===== config.mk =====
export PLATFORM = asap7
export DESIGN_NAME = xm_inst_encoder_flat
export DESIGN_NICKNAME = d
export VERILOG_FILES = /design/src/rtl/xm_inst_encoder_if.sv /design/src/rtl/xm_inst_encoder.sv /design/src/flat_wrapper.sv
export SDC_FILE = /design/constraint.sdc
export NUM_CORES = 1
export LEC_CHECK = 0
export BUFFER_PORTS_ARGS = -buffer_cell BUFx2_ASAP7_75t_R
export CORE_ASPECT_RATIO = 0.5
export CORE_UTILIZATION = 45
export CORNER = TC
export DETAILED_ROUTE_END_ITERATION = 10
export PLACE_DENSITY = 0.71
export SYNTH_ARGS = -nofsm -noshare
export SYNTH_HDL_FRONTEND = slang
export SYNTH_SLANG_ARGS = --single-unit

===== constraint.sdc =====
# times in ps, capacitances in fF
create_clock -name clk_i -period 705 [get_ports clk_i]
set_input_delay 141 -clock clk_i [delete_from_list [all_inputs] [get_ports clk_i]]
set_output_delay 141 -clock clk_i [all_outputs]
set_load 1 [all_outputs]

===== src/rtl/xm_inst_encoder_if.sv =====
// rtl/xm_inst_encoder_if.sv - command/instruction stream bundle for xm_inst_encoder
//
// Purpose : groups the command channel, the instruction-word stream and the
//           error status of the X-Makina instruction encoder.
// Modports:
//   slave  - the encoder: consumes cmd_*, inst_ready_i; drives cmd_ready_o,
//            inst_valid_o, inst_o, inst_last_o, err_o, errCode_o
//   master - the command source / stream sink (mirror of slave)
interface xm_inst_encoder_if #(
  parameter int WORD = 16
);
  logic            cmd_valid_i;
  logic            cmd_ready_o;
  logic [2:0]      cmd_op_i;
  logic [3:0]      cmd_alu_i;
  logic            cmd_const_i;
  logic            cmd_byte_i;
  logic [2:0]      cmd_src_i;
  logic [2:0]      cmd_dst_i;
  logic [2:0]      cmd_cond_i;
  logic [WORD-1:0] cmd_offset_i;
  logic [WORD-1:0] cmd_imm_i;
  logic            inst_valid_o;
  logic [WORD-1:0] inst_o;
  logic            inst_last_o;
  logic            inst_ready_i;
  logic            err_o;
  logic [1:0]      errCode_o;

  modport slave (
    input  cmd_valid_i, cmd_op_i, cmd_alu_i, cmd_const_i, cmd_byte_i,
           cmd_src_i, cmd_dst_i, cmd_cond_i, cmd_offset_i, cmd_imm_i,
           inst_ready_i,
    output cmd_ready_o, inst_valid_o, inst_o, inst_last_o, err_o, errCode_o
  );

  modport master (
    output cmd_valid_i, cmd_op_i, cmd_alu_i, cmd_const_i, cmd_byte_i,
           cmd_src_i, cmd_dst_i, cmd_cond_i, cmd_offset_i, cmd_imm_i,
           inst_ready_i,
    input  cmd_ready_o, inst_valid_o, inst_o, inst_last_o, err_o, errCode_o
  );
endinterface


===== src/rtl/xm_inst_encoder.sv =====
// rtl/xm_inst_encoder.sv - X-Makina structured-command to 16-bit instruction encoder
//
// Purpose : turns instruction commands into instruction words on a valid/ready
//           stream, expanding LDI16 into one or two immediate loads and
//           rejecting out-of-range offsets and illegal ops.
// Ports   :
//   clk_i   - clock, rising edge
//   arst_i  - asynchronous reset, active-low
//   bus     - xm_inst_encoder_if.slave (command in, instruction stream out,
//             err_o pulse and errCode_o status)
module xm_inst_encoder #(
  parameter int WORD = 16
) (
  input  logic                clk_i,
  input  logic                arst_i,
  xm_inst_encoder_if.slave    bus
);

  localparam logic [1:0] ST_EMPTY = 2'd0;
  localparam logic [1:0] ST_ONE   = 2'd1;
  localparam logic [1:0] ST_TWO   = 2'd2;

  localparam logic [1:0] IMM_MOVLZ = 2'b01;
  localparam logic [1:0] IMM_MOVLS = 2'b10;
  localparam logic [1:0] IMM_MOVH  = 2'b11;

  logic [1:0]      state_q, state_d;
  logic [WORD-1:0] inst_q, inst_d;
  logic [WORD-1:0] hold_q, hold_d;
  logic            last_q, last_d;
  logic            err_q, err_d;
  logic [1:0]      code_q, code_d;

  logic [WORD-1:0] word0, word1;
  logic            two_words;
  logic            legal;
  logic [1:0]      code;
  logic            accept;
  logic            ok_cb, ok_bl, ok_ls;

  logic [WORD-1:0] off;
  logic [WORD-1:0] imm;
  assign off = bus.cmd_offset_i;
  assign imm = bus.cmd_imm_i;

  // An offset fits when every bit above the field MSB is a copy of that MSB.
  assign ok_cb = (&off[15:9])  | ~(|off[15:9]);
  assign ok_bl = (&off[15:12]) | ~(|off[15:12]);
  assign ok_ls = (&off[15:6])  | ~(|off[15:6]);

  // A new command fits only if the output register is empty or is being
  // drained this very cycle; TWO always has a MOVH still to emit.
  assign bus.cmd_ready_o = (state_q == ST_EMPTY) ||
                           ((state_q == ST_ONE) && bus.inst_ready_i);
  assign accept = bus.cmd_valid_i && bus.cmd_ready_o;

  always_comb begin
    word0     = '0;
    word1     = '0;
    two_words = 1'b0;
    legal     = 1'b1;
    code      = 2'd0;
    case (bus.cmd_op_i)
      3'd0: word0 = {4'b0100, bus.cmd_alu_i, bus.cmd_const_i, bus.cmd_byte_i,
                     bus.cmd_src_i, bus.cmd_dst_i};
      3'd1: begin
        word0 = {3'b001, bus.cmd_cond_i, off[9:0]};
        legal = ok_cb;
      end
      3'd2: begin
        word0 = {3'b000, off[12:0]};
        legal = ok_bl;
      end
      3'd3: begin
        word0 = {2'b10, off[6:0], bus.cmd_byte_i, bus.cmd_src_i, bus.cmd_dst_i};
        legal = ok_ls;
      end
      3'd4: begin
        word0 = {2'b11, off[6:0], bus.cmd_byte_i, bus.cmd_src_i, bus.cmd_dst_i};
        legal = ok_ls;
      end
      3'd5: begin
        // A high byte that is pure zero- or sign-extension needs only one word.
        if (imm[15:8] == 8'h00) begin
          word0 = {3'b011, IMM_MOVLZ, imm[7:0], bus.cmd_dst_i};
        end else if (imm[15:8] == 8'hFF) begin
          word0 = {3'b011, IMM_MOVLS, imm[7:0], bus.cmd_dst_i};
        end else begin
          word0     = {3'b011, IMM_MOVLZ, imm[7:0], bus.cmd_dst_i};
          word1     = {3'b011, IMM_MOVH, imm[15:8], bus.cmd_dst_i};
          two_words = 1'b1;
        end
      end
      default: begin
        legal = 1'b0;
        code  = 2'd2;
      end
    endcase
    if (!legal && (code == 2'd0)) begin
      code = 2'd1;
    end
  end

  always_comb begin
    state_d = state_q;
    inst_d  = inst_q;
    hold_d  = hold_q;
    last_d  = last_q;
    err_d   = 1'b0;
    code_d  = code_q;
    if (accept) begin
      code_d = code;
      if (!legal) begin
        // Rejected: anything held in ONE drained on this same edge.
        err_d   = 1'b1;
        state_d = ST_EMPTY;
      end else begin
        inst_d  = word0;
        hold_d  = word1;
        last_d  = !two_words;
        state_d = two_words ? ST_TWO : ST_ONE;
      end
    end else if (bus.inst_ready_i) begin
      if (state_q == ST_ONE) begin
        state_d = ST_EMPTY;
      end else if (state_q == ST_TWO) begin
        inst_d  = hold_q;
        last_d  = 1'b1;
        state_d = ST_ONE;
      end
    end
  end

  always_ff @(posedge clk_i or negedge arst_i) begin
    if (!arst_i) begin
      state_q <= ST_EMPTY;
      inst_q  <= '0;
      hold_q  <= '0;
      last_q  <= 1'b0;
      err_q   <= 1'b0;
      code_q  <= 2'd0;
    end else begin
      state_q <= state_d;
      inst_q  <= inst_d;
      hold_q  <= hold_d;
      last_q  <= last_d;
      err_q   <= err_d;
      code_q  <= code_d;
    end
  end

  assign bus.inst_valid_o = (state_q != ST_EMPTY);
  assign bus.inst_o       = inst_q;
  assign bus.inst_last_o  = last_q;
  assign bus.err_o        = err_q;
  assign bus.errCode_o    = code_q;

endmodule


===== src/flat_wrapper.sv =====
// flat-port wrapper written by rule: the top's interface ports become plain ports
module xm_inst_encoder_flat 
#(
  parameter int WORD = 16
)
  (clk_i, arst_i, bus_cmd_valid_i, bus_cmd_op_i, bus_cmd_alu_i, bus_cmd_const_i, bus_cmd_byte_i, bus_cmd_src_i, bus_cmd_dst_i, bus_cmd_cond_i, bus_cmd_offset_i, bus_cmd_imm_i, bus_inst_ready_i, bus_cmd_ready_o, bus_inst_valid_o, bus_inst_o, bus_inst_last_o, bus_err_o, bus_errCode_o);
  xm_inst_encoder_if #(.WORD(WORD)) bus_i ();
  input  logic clk_i;
  input  logic arst_i;
  input wire logic [$bits(bus_i.cmd_valid_i)-1:0] bus_cmd_valid_i;
  input wire logic [$bits(bus_i.cmd_op_i)-1:0] bus_cmd_op_i;
  input wire logic [$bits(bus_i.cmd_alu_i)-1:0] bus_cmd_alu_i;
  input wire logic [$bits(bus_i.cmd_const_i)-1:0] bus_cmd_const_i;
  input wire logic [$bits(bus_i.cmd_byte_i)-1:0] bus_cmd_byte_i;
  input wire logic [$bits(bus_i.cmd_src_i)-1:0] bus_cmd_src_i;
  input wire logic [$bits(bus_i.cmd_dst_i)-1:0] bus_cmd_dst_i;
  input wire logic [$bits(bus_i.cmd_cond_i)-1:0] bus_cmd_cond_i;
  input wire logic [$bits(bus_i.cmd_offset_i)-1:0] bus_cmd_offset_i;
  input wire logic [$bits(bus_i.cmd_imm_i)-1:0] bus_cmd_imm_i;
  input wire logic [$bits(bus_i.inst_ready_i)-1:0] bus_inst_ready_i;
  output wire logic [$bits(bus_i.cmd_ready_o)-1:0] bus_cmd_ready_o;
  output wire logic [$bits(bus_i.inst_valid_o)-1:0] bus_inst_valid_o;
  output wire logic [$bits(bus_i.inst_o)-1:0] bus_inst_o;
  output wire logic [$bits(bus_i.inst_last_o)-1:0] bus_inst_last_o;
  output wire logic [$bits(bus_i.err_o)-1:0] bus_err_o;
  output wire logic [$bits(bus_i.errCode_o)-1:0] bus_errCode_o;
  assign bus_i.cmd_valid_i = bus_cmd_valid_i;
  assign bus_i.cmd_op_i = bus_cmd_op_i;
  assign bus_i.cmd_alu_i = bus_cmd_alu_i;
  assign bus_i.cmd_const_i = bus_cmd_const_i;
  assign bus_i.cmd_byte_i = bus_cmd_byte_i;
  assign bus_i.cmd_src_i = bus_cmd_src_i;
  assign bus_i.cmd_dst_i = bus_cmd_dst_i;
  assign bus_i.cmd_cond_i = bus_cmd_cond_i;
  assign bus_i.cmd_offset_i = bus_cmd_offset_i;
  assign bus_i.cmd_imm_i = bus_cmd_imm_i;
  assign bus_i.inst_ready_i = bus_inst_ready_i;
  assign bus_cmd_ready_o = bus_i.cmd_ready_o;
  assign bus_inst_valid_o = bus_i.inst_valid_o;
  assign bus_inst_o = bus_i.inst_o;
  assign bus_inst_last_o = bus_i.inst_last_o;
  assign bus_err_o = bus_i.err_o;
  assign bus_errCode_o = bus_i.errCode_o;
  xm_inst_encoder #(.WORD(WORD)) u_core (.clk_i(clk_i), .arst_i(arst_i), .bus(bus_i));
endmodule

==> results of run 1 <==
-- flip-flops by register name, indices dropped and copies added (netlist names) --
register	cells
u_core.bus.inst_o	16
u_core.bus.err_o	1
u_core.bus.inst_last_o	1
u_core.hold_q	12
u_core.bus.errCode_o	2
u_core.state_q	2
-- layer usage --
metal | track usage [%] | up-vias | share of wire [%]
M4 | 4.86 | 62 | 14
M7 | 0 | - | 0
M3 | 16.0 | 246 | 43
M1 | - | 1148 | -
M6 | 0 | 0 | 0
M5 | 3.46 | 0 | 6.3
M2 | 20.0 | 1574 | 36
-- layout by cell type (no fill, tap or decap), drive strengths merged --
master     synthesis  routed
BUF               18      82
INV               40      40
DFFASRHQN         34      34
TIEHI              1      34
NAND2             23      23
AO32              15      15
OR3               15      15
OA21              14      14
OAI21             14      14
AND4              13      13
AO21              12      12
AND2              11      11
AND3              11      11
OR4               11      11
AOI21              9       9
NOR2               6       6
AO22               5       5
OA211              4       4
OAI22              4       4
AO31               2       2
NAND3              2       2
OR5                2       2
OR2                2       2
AOI211             2       2
AO221              2       2
AOI22              1       1
XNOR2              1       1
NOR3               1       1
OA22               1       1
-- kinds of logic (layout without fill, tap and decap cells) --
logic type | count (synthesis) | after routing | synth area share (%)
AND/OR/NAND/NOR | 97 | 97 | 26.0
AO/OA/AOI/OAI | 85 | 85 | 28.0
buffers and inverters | 58 | 122 | 9.55
flip-flops | 34 | 34 | 35.9
other | 1 | 34 | 0.122
XOR/XNOR | 1 | 1 | 0.447
-- final cells by class --
cell class | count | area share, %
clock buffers | 7 | 2.12
inverters | 40 | 4.13
multi-input cells | 183 | 45.0
flip-flops and latches | 34 | 29.7
well taps | 46 | 3.09
tie cells | 34 | 3.43
repair buffers | 75 | 12.6
-- worst max-delay path by stage --
| stage | to | slack, ps | cells past startpoint |
|---|---|---|---|
| 3_5_place_dp | u_core.bus.inst_o[2] | 241 | 7 |
| 3_3_place_gp | u_core.bus.inst_o[2] | 249 | 7 |
| 5_1_grt | u_core.bus.inst_o[2] | 282 | 7 |
| 2_1_floorplan | u_core.bus.inst_o[13] | 316 | 7 |
| 6_report | u_core.bus.inst_o[2] | 292 | 7 |
| 4_1_cts | u_core.bus.inst_o[2] | 299 | 7 |
-- report_power, final --
group / internal (mW) / total (mW) / switching (mW)
Clock: 0.0247 / 0.0429 / 0.0182
Sequential: 0.0395 / 0.0395 / 0
Combinational: 0.00807 / 0.0206 / 0.0125
-- stage by stage --
step | setup WS, ps | utilization [%] | total power [mW] | instance area [um2]
2_1_floorplan | 316 | - | 0.0529 | 37.3
3_3_place_gp | 249 | 54.4 | 0.0609 | 42.5
3_5_place_dp | 241 | 54.4 | 0.0611 | 42.5
4_1_cts | 299 | 55.6 | 0.103 | 43.4
5_1_grt | 282 | 55.6 | 0.106 | 43.4
6_report | 292 | 55.6 | 0.103 | 43.4
==> run_results.csv, run 1 <==
group,metric,value,unit
worst_hold_path,worst_hold_startpoint,"u_core.bus.inst_o[4]",
floorplanning,die_w,14.6,um
setup_path,rr_startpoint,"u_core.state_q[1]",
cts,htreeDepth,2,
timing,rsz0062_at_grt,"false",
cts,cts_num_sinks,34,
synth,yosysTopAreaCell,"DFFASRHQNx1",
route,wl_m4,126,um
setup_path,path_cells,"BUFx2 > NOR2x2 > NAND2x1 > AO22x2 > AND4x2 > NOR2x2 > OA21x2",
global_route,grt_max_degree,35,
flow_run,cap_violations,0,
synth,synth_cells,276,
synth,synth-seq-cells,34,
global_route,grt_first_pass_wirelength,1360,um
setup_path,cpMostUsedCell,"NOR2x2",
floorplanning,start_util,45.9,%
placed_design,gp_congestion,0.571,
setup_path,reg2regPathDepth,5,
finish,multi_input_area,19.5,um2
timing,setup_violations,0,
route,wl_m3,380,um
timing,finalHoldViolCount,0,
placed_design,place_inst,412,
synth,ys_seq_area_share,35.9,%
setup_path,slowest_delay,63,ps
cts,cts.path.max_buffers,2,
cts,clk_latency,55,ps
timing,fin_hold_ws,55.6,ps
synth,synth_most_common_cell,"INVx1",
synth,yosys_warnings,1,
route,drtIter0Drc,103,
route,num_vias,3030,
setup_path,timing.rr.end,"u_core.bus.inst_o[2]",
finish,antennaDiodeCount,0,
pwr,p_leak,35.7,nW
synth,synth_area_leaders,"DFFASRHQNx1, NAND2x1, AO32x1",
timing,finalCritPeriodShare,58.5,%
route,via_per_inst,7.23,
floorplanning,fp.dieArea,122,um2
floorplanning,io_pins,76,
setup_path,crit_buf_inv,1,
global_route,grt-ovfl-total,0,
global_route,grt_use_total,8.98,%
floorplanning,num_rows,23,
timing,relSlewSlack,45.0,%
setup_path,critPathLaunchType,"input port",
worst_hold_path,hold_depth,1,
cts,cts_tree,"done",
synth,synth_area,35.9,um2
worst_hold_path,whs_endpoint,"u_core.bus.inst_o[4]",
setup_path,worstPathArrival,462,ps
pwr,pwr_density_cell,2370,nW/um2
cts,clock-root-buffer,"BUFx4",
setup_path,path_max_fanout,18,
synth,synth_commonest_cells,"INVx1, DFFASRHQNx1, NAND2x1",
timing,finalMaxSlewViolations,0,
setup_path,critPathTopFamily,"simple AND/OR/NAND/NOR gates",
timing,clock_skew,3.31,ps
pwr,vdd_drop_max,0.954,mV
synth,synthFlopType,"DFFASRHQNx1",
synth,netlist.area_leader.share,35.9,%
route,routedWlPerCell,2.09,um
finish,drive_gt1_share,34.6,%
route,antenna_left,0,
finish,fin_nets,427,
synth,avgSynthCellArea,0.130,um2
run_status,outcome,"finished clean",
finish,syn2layout_area_growth,21.0,%
setup_path,r2r_setup_slack,365,ps
cts,post_cts_resized,0,
finish,seqCellArea,12.9,um2
route,drt-m2-wl,314,um
timing,setup-tns-final,0,ps
setup_path,worstSetupPathType,"in -> reg",
placed_design,dp_hpwl,717,um
timing,max_freq,2420,MHz
cts,cts_hold_buf,0,
finish,nFillCells,471,
cts,clkSlewWorstSetupHoldPaths,21,ps
setup_path,endpoint_kind,"flop",
global_route,grt_pass1_vias,2880,
synth,synth_cell_types,38,
setup_path,startpoint,"bus_cmd_op_i[0]",
timing,worstMarginPinSlew,176,ps
cts,postCtsSetupBuffers,0,
floorplanning,core,78.1,um2
setup_path,worstPathRequired,754,ps
timing,period_minus_slack,413,ps
finish,fin_cells,419,
floorplanning,die_h,8.31,um
setup_path,cp_slowest_cell,"AND4x2",
route,firstDrtPassIters,3,
cts,numCtsBuffers,5,
route,wirelength,876,um
worst_hold_path,hp-class,"reg -> reg",
route,drc,0,
placed_design,portBuffers,75,
synth,synth_async_sr_flop_share,100,%
(Power assumes the default switching activity.)
==> inputs of run 2 (changes only) <==
Clock period 705 ps to 420 ps, I/O delays scaled along.
==> run 2 against run 1 <==
Against the previous run:
- first-iteration DRC count decreased by 56%
- flip-flop and latch count is the same
- wire length is 2.1% lower
- core utilization up 0.78 points
- via count barely moved
- critical path type is now reg -> reg
- hold slack got worse by 9.6 ps
- sequential power rose by 68%
- highest routed layer unchanged
- cell area is 1.4% higher
- clock-buffer cell count unchanged
- total power up 69%
- largest cell class unchanged
==> run_results.csv, run 2 (synthesis results as in run 1) <==
group,metric,value,unit
placed_design,gp_congestion,0.569,
pwr,vdd_drop_max,1.66,mV
finish,fin_nets,434,
floorplanning,fp.dieArea,122,um2
cts,cts_hold_buf,0,
finish,syn2layout_area_growth,22.7,%
pwr,pwr_density_cell,3960,nW/um2
setup_path,critPathLaunchType,"flop",
timing,max_freq,2960,MHz
global_route,grt-ovfl-total,0,
route,drc,0,
finish,drive_gt1_share,35.8,%
timing,clock_skew,2.79,ps
setup_path,worstPathRequired,458,ps
finish,largest_reg_flops,16,
cts,numCtsBuffers,5,
cts,clock-root-buffer,"BUFx4",
floorplanning,core,78.1,um2
floorplanning,start_util,45.9,%
cts,cts.path.max_buffers,2,
cts,htreeDepth,2,
finish,multi_input_area,19.5,um2
timing,setup_violations,0,
route,firstDrtPassIters,3,
pwr,combPwrFrac,20.4,%
pwr,switching_share,29.9,%
finish,seqCellArea,12.9,um2
timing,finalHoldViolCount,0,
cts,cts_num_sinks,34,
route,via_per_inst,7.11,
route,wl_m3,383,um
route,wirelength,858,um
route,routedWlPerCell,2.01,um
cts,clkSlewWorstSetupHoldPaths,22,ps
global_route,grt_pass1_vias,2940,
placed_design,dp_hpwl,708,um
setup_path,worstPathArrival,375,ps
timing,finalCritPeriodShare,80.3,%
cts,clk_latency,54,ps
timing,relSlewSlack,44.7,%
finish,final_util,56.4,%
route,drt-m2-wl,313,um
floorplanning,die_w,14.6,um
pwr,p_seq_share,38.1,%
finish,antennaDiodeCount,0,
pwr,internal-power,0.122,mW
cts,post_cts_resized,0,
global_route,grt_first_pass_wirelength,1340,um
timing,setup-tns-final,0,ps
worst_hold_path,hp-class,"in -> async",
placed_design,portBuffers,75,
finish,final_cell_mix,"BUFx2, INVx1, DFFASRHQNx1, TIEHIx1, NAND2x1",
finish,final_common_cell,"BUFx2",
finish,finish.instance_area,44.0,um2
setup_path,endpoint_kind,"flop",
pwr,clkPwrFrac,41.6,%
cts,cts_tree,"done",
pwr,p_leak,36.7,nW
global_route,grt_use_total,8.74,%
placed_design,place_area,43.1,um2
pwr,p_switching,0.0521,mW
route,num_vias,3028,
floorplanning,die_h,8.31,um
flow_run,cap_violations,0,
route,antenna_left,0,
timing,worstMarginPinSlew,177,ps
run_status,outcome,"finished clean",
timing,period_minus_slack,337,ps
route,wl_m4,105,um
cts,postCtsSetupBuffers,0,
global_route,grt_max_degree,35,
floorplanning,num_rows,23,
timing,rsz0062_at_grt,"false",
floorplanning,io_pins,76,
finish,nFillCells,461,
timing,finalMaxSlewViolations,0,
setup_path,worstSetupPathType,"reg -> reg",
setup_path,path_max_fanout,21,
route,drtIter0Drc,45,
run 2: cell types whose count changed in the layout (fill, tap and decap cells not counted), sizes merged:
cell / previous run / this run
BUF: 82 / 89
run 2: final timing paths:
check | depth (start not counted) | start | to | slack (ps)
max | 4 | u_core.state_q[0] | u_core.hold_q[8] | 83
min in group clk_i | 2 | bus_cmd_dst_i[1] | u_core.hold_q[1] | 52
min | 1 | arst_i | u_core.bus.inst_o[7] | 46
max in group asynchronous | 1 | arst_i | u_core.hold_q[4] | 333
min reg2reg | 1 | u_core.bus.inst_o[4] | u_core.bus.inst_o[4] | 56
max reg2reg | 4 | u_core.state_q[0] | u_core.hold_q[8] | 83
run 2: critical path, stage by stage, from the launching register on:
cell         delay, ps
DFFASRHQNx1         95
OAI21x1            100
AO31x2              76
AO21x1              24
OA21x2              22
run 2: final cells by class:
type,instances,area share [%]
Inverter,40,4.07
Clock buffer,7,2.09
Tie cell,34,3.38
Sequential cell,34,29.3
Tap cell,46,3.05
Timing Repair Buffer,82,13.8
Multi-Input combinational cell,183,44.3
run 2: stage by stage:
step | cells | hold WS (ps) | worst slack, ps | power [mW]
finish | 426 | 46.0 | 82.7 | 0.174
global route | 426 | 49.1 | 70.5 | 0.179
CTS | 426 | 51.6 | 84.0 | 0.175
detailed placement | 419 | 56.7 | 53.3 | 0.103
global placement | 419 | 56.6 | 56.3 | 0.103
floorplan | 309 | 54.4 | 88.5 | 0.0887
run 2: power groups by stage:
stage | combinational (mW) | sequential (mW) | clock (mW)
floorplan | 0.0204 | 0.0684 | 0
global placement | 0.0349 | 0.0684 | 0
detailed placement | 0.0351 | 0.0684 | 0
CTS | 0.0352 | 0.0663 | 0.0731
global route | 0.0370 | 0.0663 | 0.0761
finish | 0.0355 | 0.0663 | 0.0724
run 2: per-layer routing:
metal	track usage [%]	up-vias	part of all wire, %
M2	20.1	1587	36
M1	-	1162	-
M5	3.25	0	6.4
M3	16.3	222	45
M6	0	0	0
M4	3.28	57	12
M7	0	-	0
